<file path="src/rtl/uart_tx_scheduler_pkg.sv">
// Shared definitions for the UART transmit scheduler: default frame width,
// FSM state encoding and constant helper functions.
package uart_tx_scheduler_pkg;

  localparam int BITWIDTH_DEF = 8;

  typedef enum logic [1:0] {
    ST_IDLE  = 2'd0,
    ST_START = 2'd1,
    ST_WAIT  = 2'd2,
    ST_GAP   = 2'd3
  } sched_state_t;

  function automatic int clog2(input int value);
    int r;
    r = 0;
    for (int v = value - 1; v > 0; v = v >> 1) begin
      r = r + 1;
    end
    return r;
  endfunction

  function automatic int max2(input int a, input int b);
    return (a > b) ? a : b;
  endfunction

endpackage

</file>
<file path="src/rtl/uart_tx_scheduler_rr_arbiter.sv">
// Combinational round-robin picker: first asserted request at or above the
// pointer, wrapping around, returned as a one-hot grant plus its index.
module uart_tx_scheduler_rr_arbiter #(
  parameter int NUM_REQ = 4,
  parameter int IDX_W   = 2
) (
  input  logic [NUM_REQ-1:0] req_valid,
  input  logic [IDX_W-1:0]   ptr,
  output logic [NUM_REQ-1:0] grant,
  output logic [IDX_W-1:0]   grant_idx,
  output logic               grant_any
);

  int w_pos;

  always_comb begin
    grant     = '0;
    grant_idx = '0;
    grant_any = 1'b0;
    w_pos     = 0;
    for (int k = 0; k < NUM_REQ; k++) begin
      w_pos = int'(ptr) + k;
      if (w_pos >= NUM_REQ) begin
        w_pos = w_pos - NUM_REQ;
      end
      if (!grant_any && req_valid[w_pos]) begin
        grant_any    = 1'b1;
        grant[w_pos] = 1'b1;
        grant_idx    = IDX_W'(w_pos);
      end
    end
  end

endmodule

</file>
<file path="src/rtl/uart_tx_scheduler.sv">
// Round-robin scheduler sharing one UART transmitter between NUM_REQ requesters.
// Optional WAIT-state abort is enabled by defining UART_TX_SCHED_TIMEOUT_EN.
module uart_tx_scheduler
  import uart_tx_scheduler_pkg::*;
#(
  parameter int NUM_REQ        = 4,
  parameter int BITWIDTH       = BITWIDTH_DEF,
  parameter int GAP_CYCLES     = 16,
  parameter int TIMEOUT_CYCLES = 200000
) (
  input  logic                         clk,
  input  logic                         reset_n,
  input  logic [NUM_REQ-1:0]           req_valid,
  input  logic [NUM_REQ*BITWIDTH-1:0]  req_data,
  output logic [NUM_REQ-1:0]           req_ready,
  output logic                         tx_start,
  output logic [BITWIDTH-1:0]          tx_din,
  input  logic                         tx_done_tick,
  output logic                         baud_enable,
  output logic                         busy,
  output logic [clog2(NUM_REQ)-1:0]    grant_id,
  output logic                         timeout_err
);

  localparam int IDX_W   = clog2(NUM_REQ);
  localparam int CNT_MAX = max2(GAP_CYCLES, TIMEOUT_CYCLES);
  localparam int CNT_W   = max2(1, clog2(CNT_MAX + 1));
  localparam logic [CNT_W-1:0] CNT_SAT  = {CNT_W{1'b1}};
  localparam logic [CNT_W-1:0] GAP_LAST = CNT_W'((GAP_CYCLES > 0) ? GAP_CYCLES - 1 : 0);

  sched_state_t          r_state;
  sched_state_t          w_state_next;
  logic [BITWIDTH-1:0]   r_tx_din;
  logic [IDX_W-1:0]      r_grant_id;
  logic [IDX_W-1:0]      r_ptr;
  logic [CNT_W-1:0]      r_cnt;
  logic                  w_accept;
  logic                  w_timeout;
  logic [NUM_REQ-1:0]    w_grant;
  logic [IDX_W-1:0]      w_win_idx;
  logic                  w_any;
  logic [IDX_W-1:0]      w_ptr_next;
  logic [BITWIDTH-1:0]   w_req_bytes [NUM_REQ];

  for (genvar gi = 0; gi < NUM_REQ; gi++) begin : g_unpack
    assign w_req_bytes[gi] = req_data[gi*BITWIDTH +: BITWIDTH];
  end

  uart_tx_scheduler_rr_arbiter #(
    .NUM_REQ (NUM_REQ),
    .IDX_W   (IDX_W)
  ) u_arb (
    .req_valid (req_valid),
    .ptr       (r_ptr),
    .grant     (w_grant),
    .grant_idx (w_win_idx),
    .grant_any (w_any)
  );

  assign w_ptr_next = (w_win_idx == IDX_W'(NUM_REQ - 1)) ? '0 : w_win_idx + 1'b1;

  always_comb begin
    w_state_next = r_state;
    w_accept     = 1'b0;
    w_timeout    = 1'b0;
    case (r_state)
      ST_IDLE: begin
        if (w_any) begin
          w_accept     = 1'b1;
          w_state_next = ST_START;
        end
      end
      ST_START: w_state_next = ST_WAIT;
      ST_WAIT: begin
        // A done tick landing on the timeout cycle takes precedence.
        if (tx_done_tick) begin
          w_state_next = (GAP_CYCLES == 0) ? ST_IDLE : ST_GAP;
        end
`ifdef UART_TX_SCHED_TIMEOUT_EN
        else if (r_cnt == CNT_W'(TIMEOUT_CYCLES - 1)) begin
          w_timeout    = 1'b1;
          w_state_next = ST_GAP;
        end
`endif
      end
      ST_GAP: begin
        if (r_cnt >= GAP_LAST) begin
          w_state_next = ST_IDLE;
        end
      end
      default: w_state_next = ST_IDLE;
    endcase
  end

  always_ff @(posedge clk or negedge reset_n) begin
    if (!reset_n) begin
      r_state    <= ST_IDLE;
      r_tx_din   <= '0;
      r_grant_id <= '0;
      r_ptr      <= '0;
      r_cnt      <= '0;
    end else begin
      r_state <= w_state_next;
      if (w_accept) begin
        r_tx_din   <= w_req_bytes[w_win_idx];
        r_grant_id <= w_win_idx;
        r_ptr      <= w_ptr_next;
      end
      // Shared WAIT/GAP counter restarts on every state change and saturates.
      if (w_state_next != r_state) begin
        r_cnt <= '0;
      end else if (r_cnt != CNT_SAT) begin
        r_cnt <= r_cnt + 1'b1;
      end
    end
  end

`ifdef UART_TX_SCHED_TIMEOUT_EN
  logic r_timeout_err;

  always_ff @(posedge clk or negedge reset_n) begin
    if (!reset_n) begin
      r_timeout_err <= 1'b0;
    end else begin
      r_timeout_err <= w_timeout;
    end
  end

  assign timeout_err = r_timeout_err;
`else
  assign timeout_err = 1'b0;
`endif

  assign req_ready   = (r_state == ST_IDLE) ? w_grant : '0;
  assign tx_start    = (r_state == ST_START);
  assign baud_enable = (r_state == ST_START) || (r_state == ST_WAIT);
  assign busy        = (r_state != ST_IDLE);
  assign tx_din      = r_tx_din;
  assign grant_id    = r_grant_id;

endmodule

</file>
<file path="config.mk">
export PLATFORM = ihp-sg13g2
export DESIGN_NAME = uart_tx_scheduler
export DESIGN_NICKNAME = d
export VERILOG_FILES = /design/src/rtl/uart_tx_scheduler_pkg.sv /design/src/rtl/uart_tx_scheduler_rr_arbiter.sv /design/src/rtl/uart_tx_scheduler.sv
export SDC_FILE = /design/constraint.sdc
export NUM_CORES = 1
export LEC_CHECK = 0
export ABC_AREA = 1
export BUFFER_PORTS_ARGS = -buffer_cell sg13g2_buf_2
export CORE_MARGIN = 20
export CORE_UTILIZATION = 40
export CTS_BUF_LIST = sg13g2_buf_8
export DETAILED_ROUTE_END_ITERATION = 10
export PLACE_DENSITY = 0.62
export SYNTH_ARGS = -nofsm -noshare
export SYNTH_HDL_FRONTEND = slang
export SYNTH_HIERARCHICAL = 1
export SYNTH_SLANG_ARGS = --single-unit
</file>
<file path="constraint.sdc">
create_clock -name clk -period 4.34 [get_ports clk]
set_input_delay 0.217 -clock clk [delete_from_list [all_inputs] [get_ports clk]]
set_output_delay 0.217 -clock clk [all_outputs]
set_load 0.01 [all_outputs]
</file>
Yosys cells after proc, flatten, opt, wreduce, memory -nomap -nowiden --
Index checks and enable logic that the tools add are counted.
Word-level totals: bits in registers 32, latch bits 0, bits in writable memories 0, memory bits (read-only) 0, input port bits 39, output and inout bits 18, word-level logic and storage cells 101, memories kept 0
Operators by class: $add $sub $neg 9, multiply operators 0, div/mod/pow operators 0, $lt $le $gt $ge 14, eq/ne operators 6, shifts and indexed selects 0, mux-type cells 49, bitwise logic cells 4, reduce and logical (&&, ||, !) cells 14
Operators with widths (number):
- greater-or-equal comparator 32 x 1 -> 1 bit, second input constant | 4
- less-than comparator 32 x 4 -> 1 bit, second input constant | 4
- two-way mux 32 bit | 4
- greater-or-equal comparator 32 x 4 -> 1 bit, second input constant | 3
- subtractor 32 x 4 -> 32 bit, second input constant | 3
- two-way mux 18 bit | 2
- two-way mux 4 bit | 5
- adder 18 x 1 -> 18 bit, second input constant | 1
- greater-or-equal comparator 18 x 4 -> 1 bit, second input constant | 1
- two-way mux 1 bit | 18
- != test 18 bit, second input constant | 1
- binary-select mux 8 bit (select 2 bit) | 1
- two-way mux 2 bit | 8
- two-way mux 8 bit | 2
- bitwise OR 4 bit | 3
- binary-select mux 1 bit (select 2 bit) | 4
- demux 1 bit (select 2 bit) | 4
- one-hot mux 2 bit (4 select lines) | 1
- logical AND 1 bit | 7
- adder 2 x 2 -> 3 bit, second input constant | 2
- == test 2 bit, second input constant | 3
- nonzero test 2 bit | 2
- subtractor 2 x 3 -> 4 bit, second input constant | 1
- adder 2 x 1 -> 3 bit, second input constant | 1
- other kinds (9) | 11

Longest topological paths before layout --
Gate-level depths: netlist of the first run.
depth in word-level cells 19, mapped depth 18, gate-level depth less buffers 14

By module --
Netlist of the first run, hierarchy kept.
By module, submodules not included:
- uart_tx_scheduler | times used 1, cells each 228, area each 3253.2 um^2, seq. area each 1567.6 um^2
- uart_tx_scheduler_rr_arbiter | times used 1, cells each 90, area each 881.8 um^2, seq. area each 0.0 um^2

Least setup slack after synthesis of the first run --
No wires, ideal clock.
kind register -> register, start reg r_ptr[0], end reg r_tx_din[5] (netlist: tx_din[5]), arrival 1.535 ns, required time 4.218 ns, setup slack 2.683 ns, cell stages (with the launch flop) 18, buffers on the path 4, clock period less this slack 1.657 ns, cell sequence dfrbpq_1 -> buf_16 -> inv_8 -> buf_16 -> nand2_2 -> nand2_2 -> nor2_1 -> nor2_2 -> nand2_2 -> nor2b_1 -> a21oi_1 -> buf_1 -> inv_1 -> buf_1 -> a21oi_1 -> o21ai_1 -> o21ai_1 -> mux2_1
On the way: longest elaborated chain between the ends 19
Ends and longest elaborated chain:
- start: declaration | line uart_tx_scheduler.sv:35 | logic [IDX_W-1:0] r_ptr;
- start signal: assignment | line uart_tx_scheduler.sv:107 | r_ptr <= w_ptr_next;
- parallel branches: the longest is 14 deep, another holds subtractor 32 x 4 -> 32 bit
- two-way mux 2 bit (*) | line uart_tx_scheduler_rr_arbiter.sv:26 | if (!grant_any && req_valid[w_pos]) begin
- net w_win_idx[0] | line uart_tx_scheduler.sv:40 | logic [IDX_W-1:0] w_win_idx;
- NOT 2 -> 3 bit (implied by the code) (*) | line uart_tx_scheduler.sv:105 | r_tx_din <= w_req_bytes[w_win_idx];
- binary-select mux 8 bit (select 2 bit) (*) | line uart_tx_scheduler.sv:105
- two-way mux 8 bit (implied by the code) (*) (2 in a row) | line uart_tx_scheduler.sv:105
- end signal: assignment | line uart_tx_scheduler.sv:105
- end: declaration | line uart_tx_scheduler.sv:33 | logic [BITWIDTH-1:0] r_tx_din;
Mark *: on every way through the listed nets, which the timed path passes. The select of a mux whose other input is x is not followed. A chain may end at the register's enable or synchronous reset.

Worst setup path after layout of the first run --
start reg r_ptr[0], end reg r_tx_din[4] (netlist: tx_din[4])
The elaborated chain is that of the path after synthesis.

==> reports/metrics.yaml, run 1 <==
max_freq_mhz: 474
start_kind: "flop"
status: "complete, no violations"
tns_ns: 0
routedWlPerCell_um: 20.6
ant_nets: 0
grt_usage_pct: 5.75
cts_max_level: 3
syn_nets: 357
crit_type: "reg -> reg"
power_mw: 1.46
clk_latency_ns: 0.17
nets: 431
yosysUniqueCellTypes: 26
std_cell_rows: 26
slew_viol_final: 0
metal2Wirelength_um: 4650
io_pins: 57
synth-seq-cells: 32
rsz0062_at_grt: "no"
ir_drop_uv: 2780
hold_buffers: 0
vias: 2163
highest_layer: "Metal4"
clockPowerShare_pct: 15.9
clock_path_buffers: 2
clk_pin_slew_worst_paths_ns: 0.03
drive_gt1_share_pct: 22.6
wl_metal3_um: 3230
tapCellCount: 0
yosys-top-cells-area: "dfrbpq_1 38%, nand2_1 9.7%, o21ai_1 6.8%, a21oi_1 6.4%, nor2_1 6.0%"
p_seq_share_pct: 37.2
wirelength_um: 8040
p_switching_mw: 0.525
p_sw_share_pct: 36.0
syn_area_sq_um: 4140
period_share_pct: 48.6
cts_resized: 0
place_congestion: 0.480
cts_setup_buffers: 0
antennaDiodeCount: 0
cts_tree: "built"
area_delta_synth_final_pct: 15.4
crit_path_max_fanout: 8
drt-initial-drc-count: 114
metal4_length_um: 157
yosys_warnings: 4
dp_hpwl_um: 6620
drv_fanout: 0
p_per_area_nw_per_um2: 305
start_util_pct: 41.5
drc_errors: 0
routed_via_density: 5.55
tightestPinTransition_ns: 0.269
clock_skew_ns: 0.00244
syn_area_per_cell_sq_um: 13.0
arrival_ns: 2.16
grt_max_degree: 9
antenna_found_initial: 0
coreArea_sq_um: 9950
grt_pass1_vias: 2204
synth_top_area_share_pct: 37.9
instances_no_fill: 390
cts.sinks: 32
placed_cells: 381
final_cell_mix: "55 x nand2_1, 55 x buf_2, 41 x inv_1"
grt_first_pass_wirelength_um: 12900
p_leak_nw: 348
hp-class: "in -> async"
slew_headroom_pct: 89.3
final_hold_viol_count: 0
first_pass_iters: 4
comb_power_share_pct: 46.9
clockRootBuffer: "buf_8"
fp.dieH_um: 142
portBuffers: 55
required_ns: 4.39
dieArea_sq_um: 20100
p_int_mw: 0.933
cts_buffers: 9
finalSetupViolCount: 0
fin_crit_ns: 2.11
yosys.area.top_type: "dfrbpq_1"
setup.worst_path.end_class: "flop"
die_w_um: 142
syn_inst: 318
fill_cells: 601
grt_overflow: 0
yosysSeqAreaShare_pct: 37.9
cap_violations: 0
-- stage by stage --
stage	hold WS (ns)	util [%]	instance area (sq um)	setup slack, ns
4_1_cts	0.243	47.9	4770	2.22
2_1_floorplan	0.261	-	4140	2.68
3_5_place_dp	0.282	45.8	4560	2.24
5_1_grt	0.246	47.9	4770	1.97
3_3_place_gp	0.280	45.8	4560	2.32
6_report	0.245	47.9	4770	2.23
-- path summary, 6_finish.rpt --
path | start | end | slack, ns | cells past startpoint
worst max-delay path | r_ptr[0] | tx_din[4] | 2.23 | 16
min in group clk | r_cnt[14] | r_cnt[14] | 0.28 | 2
worst min register to register | r_cnt[14] | r_cnt[14] | 0.28 | 2
max in group asynchronous | reset_n | r_cnt[9] | 3.56 | 3
worst min-delay path | reset_n | r_cnt[15] | 0.25 | 1
worst max register to register | r_ptr[0] | tx_din[4] | 2.23 | 16
-- power by group through the flow --
stage | Sequential [mW] | Combinational, mW | Clock [mW]
after global routing | 0.550 | 0.774 | 0.249
after floorplan | 0.546 | 0.540 | 0
final | 0.543 | 0.683 | 0.232
after CTS | 0.545 | 0.688 | 0.237
after global placement | 0.546 | 0.678 | 0
after detailed placement | 0.548 | 0.685 | 0
-- critical path, cell delays in order (launching register included) --
cell	delay, ns
dfrbpq_1	0.26
buf_1	0.21
buf_1	0.20
nand2_1	0.10
nand2_2	0.05
nor2_1	0.05
nor2_2	0.07
buf_1	0.15
nand2_1	0.09
nand2_2	0.05
nor2b_1	0.03
a21oi_1	0.12
inv_1	0.13
buf_1	0.17
o21ai_1	0.13
o21ai_1	0.07
mux2_1	0.12
-- cells by family (layout without fill, tap and decap cells) --
group / count (synthesis) / after routing / share of synthesized area [%]
buffers and inverters: 55 / 127 / 11.3
other: 1 / 1 / 0.176
AOI/OAI and AO/OA: 62 / 62 / 13.8
DFF: 32 / 32 / 37.9
and+or+nand+nor: 156 / 156 / 31.9
muxes: 8 / 8 / 3.51
xor gates and xnor gates: 4 / 4 / 1.40
-- state kept, by name, summed over array words and instances, names as in the netlist --
| signal | flops |
|---|---|
| r_state | 2 |
| tx_din | 8 |
| grant_id | 2 |
| r_ptr | 2 |
| r_cnt | 18 |
-- cells in the mapped netlist --
master    count
a21oi_1      29
o21ai_1      31
nor2_2        5
mux2_1        8
inv_1        41
nor4_1        4
nand3_1      26
inv_8         1
nand2b_1      2
nor2b_1       9
buf_4         1
buf_16        2
tielo         1
nor3_2        2
nor3_1        1
a21o_1        1
nand2_2      15
a21oi_2       1
buf_1         7
xor2_1        1
dfrbpq_1     32
xnor2_1       3
buf_8         3
nor2_1       34
nand4_1       3
nand2_1      55
-- per-layer routing --
metal   vias up  track usage, %
Metal5        -               0
Metal3       35            8.00
Metal2      931            16.0
Metal4        0               0
Metal1     1197               -
-- cell type report --
| type | instances | area (sq um) | area share [%] |
|---|---|---|---|
| multi-input cells | 230 | 2090 | 43.8 |
| repair buffers | 76 | 651 | 13.7 |
| clock buffers | 9 | 212 | 4.45 |
| inverters | 42 | 241 | 5.06 |
| flip-flops and latches | 32 | 1570 | 32.9 |
| tie cells | 1 | 7.26 | 0.152 |
Power figures use the tool's default switching activity.
==> run 2, diff against run 1 <==
PLACE_DENSITY = 0.64   (was 0.62)
clock period = 1.75 ns   (was 4.34 ns; I/O delays follow)
==> run 2 against run 1 <==
  * Sequential cell count stayed put
  * Clock skew hardly changed
  * Largest cell class unchanged
  * Routed wire length grew 0.67%
  * Setup slack lost 2.1 ns
  * Fmax up 30%
  * Die area is the same
  * Final cell count is 1.5% higher
  * Utilization grew 0.86 points
==> reports/metrics.yaml, run 2 (synthesis results as in run 1) <==
dieArea_sq_um: 20100
start_util_pct: 41.5
cpMostUsedCell: "nand3_1"
antenna_found_initial: 0
drv_fanout: 0
finish.utilization_pct: 48.8
slew_viol_final: 0
highest_layer: "Metal4"
clk_latency_ns: 0.17
r2r_start: "r_cnt[0]"
layout_setup_ws_ns: 0.123
status: "complete, no violations"
arrival_ns: 1.67
setup.worst_path.end_class: "flop"
area_delta_synth_final_pct: 17.5
routed_via_density: 5.50
grt_usage_pct: 5.70
ant_nets: 0
ir_drop_uv: 7970
finalSetupViolCount: 0
pre_cts_ws_ns: -0.00241
crit_start: "r_cnt[0]"
drc_errors: 0
required_ns: 1.79
metal2Wirelength_um: 4650
critPathSlowestCell: "dfrbpq_1"
cts_buffers: 9
wirelength_um: 8090
clk_pin_slew_worst_paths_ns: 0.03
grt_max_degree: 9
path_cells: "nand2_2, nor2_2, nand3_1, nor3_2, nand3_1, nor3_2, nand3_1, buf_4, buf_1, nand3_1, nand2_1, nor2_1"
regMostFlops: "r_cnt"
drive_gt1_share_pct: 24.0
cap_violations: 0
clockRootBuffer: "buf_8"
cts_max_level: 3
final_hold_viol_count: 0
final_common_cell: "buf_2"
tapCellCount: 0
final_cell_mix: "56 x buf_2, 55 x nand2_1, 40 x inv_1"
place_congestion: 0.478
cts.sinks: 32
power_mw: 3.68
clock_skew_ns: 0.00241
slowest_delay_ns: 0.20
io_pins: 57
std_cell_rows: 26
period_share_pct: 93.0
portBuffers: 55
crit_path_max_fanout: 7
max_freq_mhz: 614
fin_crit_ns: 1.63
metal4_length_um: 136
dp_hpwl_um: 6730
drt-initial-drc-count: 121
routedWlPerCell_um: 20.4
nets: 437
grt_overflow: 0
clock_path_buffers: 2
largest_reg_flops: 18
p_per_area_nw_per_um2: 757
rsz0062_at_grt: "yes"
grt_first_pass_wirelength_um: 12800
crit_type: "reg -> reg"
crit_buf_inv: 2
tightestPinTransition_ns: 0.300
start_kind: "flop"
p_leak_nw: 340
wl_metal3_um: 3310
first_pass_iters: 4
coreArea_sq_um: 9950
grt_pass1_vias: 2195
die_w_um: 142
cts_tree: "built"
antennaDiodeCount: 0
cpLargestDelayFamily: "simple AND/OR/NAND/NOR gates"
vias: 2177
fp.dieH_um: 142
hp-class: "in -> async"
slew_headroom_pct: 88.0
-- run 2: cell types whose count changed in the layout (fill, tap and decap cells not counted), sizes merged --
cell | previous run | this run
buf | 85 | 91
-- run 2: final timing paths --
kind | to | slack, ns | cells after the start
max in group asynchronous | r_ptr[1] | 1.14 | 3
worst max register to register | r_cnt[6] | 0.12 | 12
min in group clk | r_state[0] | 0.17 | 3
worst max-delay path | r_cnt[6] | 0.12 | 12
worst min register to register | grant_id[1] | 0.29 | 2
worst min-delay path | r_cnt[12] | 0.16 | 1
-- run 2: cell type report --
cell class              instances  area (sq um)
tie cells                       1          7.26
repair buffers                 82           728
flip-flops and latches         32          1570
clock buffers                   9           212
inverters                      42           243
multi-input cells             230          2100
fillers                       618          5100
-- run 2: power breakdown --
group	internal (mW)	switching, mW
Combinational	0.725	1.04
Clock	0.376	0.191
Sequential	1.26	0.0821
-- run 2: through the flow --
stage,TNS [ns],area (sq um),hold slack [ns],cells
after floorplan,0,4140,0.185,318
after CTS,0,4810,0.164,394
after global routing,-0.000563,4860,0.164,396
final,0,4860,0.164,396
after detailed placement,-0.00241,4600,0.279,385
after global placement,0,4600,0.281,385
-- run 2: metal layers --
layer	up-vias	track usage, %
Metal2	940	15.1
Metal4	0	0
Metal3	30	8.55
Metal1	1207	-
Metal5	-	0
-- run 2: repair_timing --
item	4_1_cts	5_1_grt
endpoints found under the setup margin	2	23
gates cloned	0	0
setup buffers	0	2
pin swaps	0	2
hold endpoints to repair	0	0
hold buffers	0	0
gates resized for setup	1	4
==> run 3, diff against run 2 <==
PLACE_DENSITY = default   (was 0.64)
PLACE_DENSITY_LB_ADDON = 0.12   (was default)
==> run 3 against run 2 <==
  * Sequential share of layout area is 0.41 points lower
  * Sequential power about the same
  * Die area is the same
  * Global-route usage up 0.16 points
  * Final cell count up 2.3%
  * Hold slack worse by 0.0087 ns
  * Setup slack better by 0.041 ns
  * Combinational power grew 3%
  * Critical path type unchanged
  * Highest routed layer unchanged
==> reports/metrics.yaml, run 3 (synthesis results as in run 1) <==
status: "complete, no violations"
drv_fanout: 0
grt_first_pass_wirelength_um: 13300
crit_path_max_fanout: 8
routed_via_density: 5.44
clockPowerShare_pct: 15.5
cap_violations: 0
hp-class: "in -> async"
largest_reg_flops: 18
setup.worst_path.end_class: "flop"
slew_viol_final: 0
hold_buffers: 0
ir_drop_uv: 5220
metal4_usage_pct: 0
place_congestion: 0.485
final_cell_mix: "61 x buf_2, 55 x nand2_1, 39 x inv_1"
finalSetupViolCount: 0
ant_nets: 0
wirelength_um: 8350
nets: 446
metal2_usage_pct: 15.3
pre_cts_ws_ns: -0.00164
vias: 2203
cts_max_level: 3
period_share_pct: 90.6
p_seq_share_pct: 35.9
fp.dieH_um: 142
fin_crit_ns: 1.59
start_util_pct: 41.5
p_leak_nw: 335
std_cell_rows: 26
slew_headroom_pct: 88.6
rsz0062_at_grt: "no"
cts_buffers: 9
coreArea_sq_um: 9950
routedWlPerCell_um: 20.6
clk_latency_ns: 0.17
required_ns: 1.80
first_pass_iters: 4
design_area_sq_um: 4920
grt_max_degree: 9
portBuffers: 55
power_mw: 3.76
tightestPinTransition_ns: 0.286
antennaDiodeCount: 0
regMostFlops: "r_cnt"
clock_path_buffers: 2
final_common_cell: "buf_2"
dpl_cell_area_sq_um: 4640
start_kind: "flop"
arrival_ns: 1.64
layout_setup_ws_ns: 0.164
io_pins: 57
busiest_layer: "Metal2"
drive_gt1_share_pct: 24.7
p_per_area_nw_per_um2: 764
whs_ns: 0.155
p_switching_mw: 1.35
comb_power_share_pct: 48.6
clk_pin_slew_worst_paths_ns: 0.03
ff2ff_path_depth: 14
dieArea_sq_um: 20100
p_int_mw: 2.41
cts_tree: "built"
antenna_found_initial: 0
max_freq_mhz: 630
grt_overflow: 0
tapCellCount: 0
clockRootBuffer: "buf_8"
drc_errors: 0
final_hold_viol_count: 0
cts.sinks: 32
drt-initial-drc-count: 95
crit_type: "reg -> reg"
die_w_um: 142
p_sw_share_pct: 35.8
area_delta_synth_final_pct: 19.0
grt_pass1_vias: 2247
clock_skew_ns: 0.00259
gr-usage-metal3_pct: 8.94
dp_hpwl_um: 6800
grt_usage_pct: 5.86
## run 3: cell types whose count changed in the layout (fill, tap and decap cells not counted), sizes merged
| cell | delta |
|---|---|
| buf | +9 |
## run 3: metrics by stage
step | TNS [ns] | utilization, % | instances
global placement | 0 | 46.6 | 390
CTS | 0 | 48.8 | 399
floorplan | 0 | - | 318
finish | 0 | 49.4 | 405
detailed placement | -0.00164 | 46.6 | 390
global route | 0 | 49.4 | 405
## run 3: power groups by stage
stage          Sequential [mW]  Combinational (mW)  Clock [mW]
6_report                  1.35                1.82       0.582
5_1_grt                   1.37                2.04       0.628
4_1_cts                   1.36                1.77       0.596
3_5_place_dp              1.36                1.76           0
3_3_place_gp              1.36                1.75           0
2_1_floorplan             1.35                1.34           0
## run 3: repair_timing
item                                    CTS  global route
pin swaps                                 0             1
cloned                                    0             0
setup buffers                             0             6
endpoints found under the setup margin    6            11
gates resized for setup                   1             8
## run 3: area by class of cell
class,count,area [sq um]
repair buffers,91,793
fillers,633,5030
clock buffers,9,212
multi-input cells,230,2090
tie cells,1,7.26
flip-flops and latches,32,1570
inverters,42,245
## run 3: path summary, 6_finish.rpt
kind                       slack [ns]         start          to
setup / recovery                 0.16      r_ptr[0]   tx_din[0]
hold / removal                   0.16       reset_n   r_cnt[14]
setup reg to reg                 0.16      r_ptr[0]   tx_din[0]
hold reg to reg                  0.29      r_cnt[3]    r_cnt[3]
max in group asynchronous        1.17       reset_n    r_cnt[7]
min in group clk                 0.17  tx_done_tick  r_state[0]
## run 3: layer usage
layer / vias up / wire length (um) / share of wire, %
Metal1: 1220 / - / -
Metal2: 964 / 4570 / 55
Metal3: 19 / 3690 / 44
Metal4: 0 / 97 / 1.2
Metal5: - / 0 / 0
## run 3: critical path, cell delays in order (launching register included)
cell and delay (ns):
dfrbpq_2 0.23, buf_1 0.12, xor2_1 0.18, nand2_2 0.08, nand2_2 0.08, nand2_1 0.08
nand2_2 0.05, nor2b_1 0.04, a21oi_1 0.11, inv_2 0.08, buf_2 0.13, a21oi_1 0.08
o21ai_1 0.07, o21ai_1 0.05, mux2_1 0.11
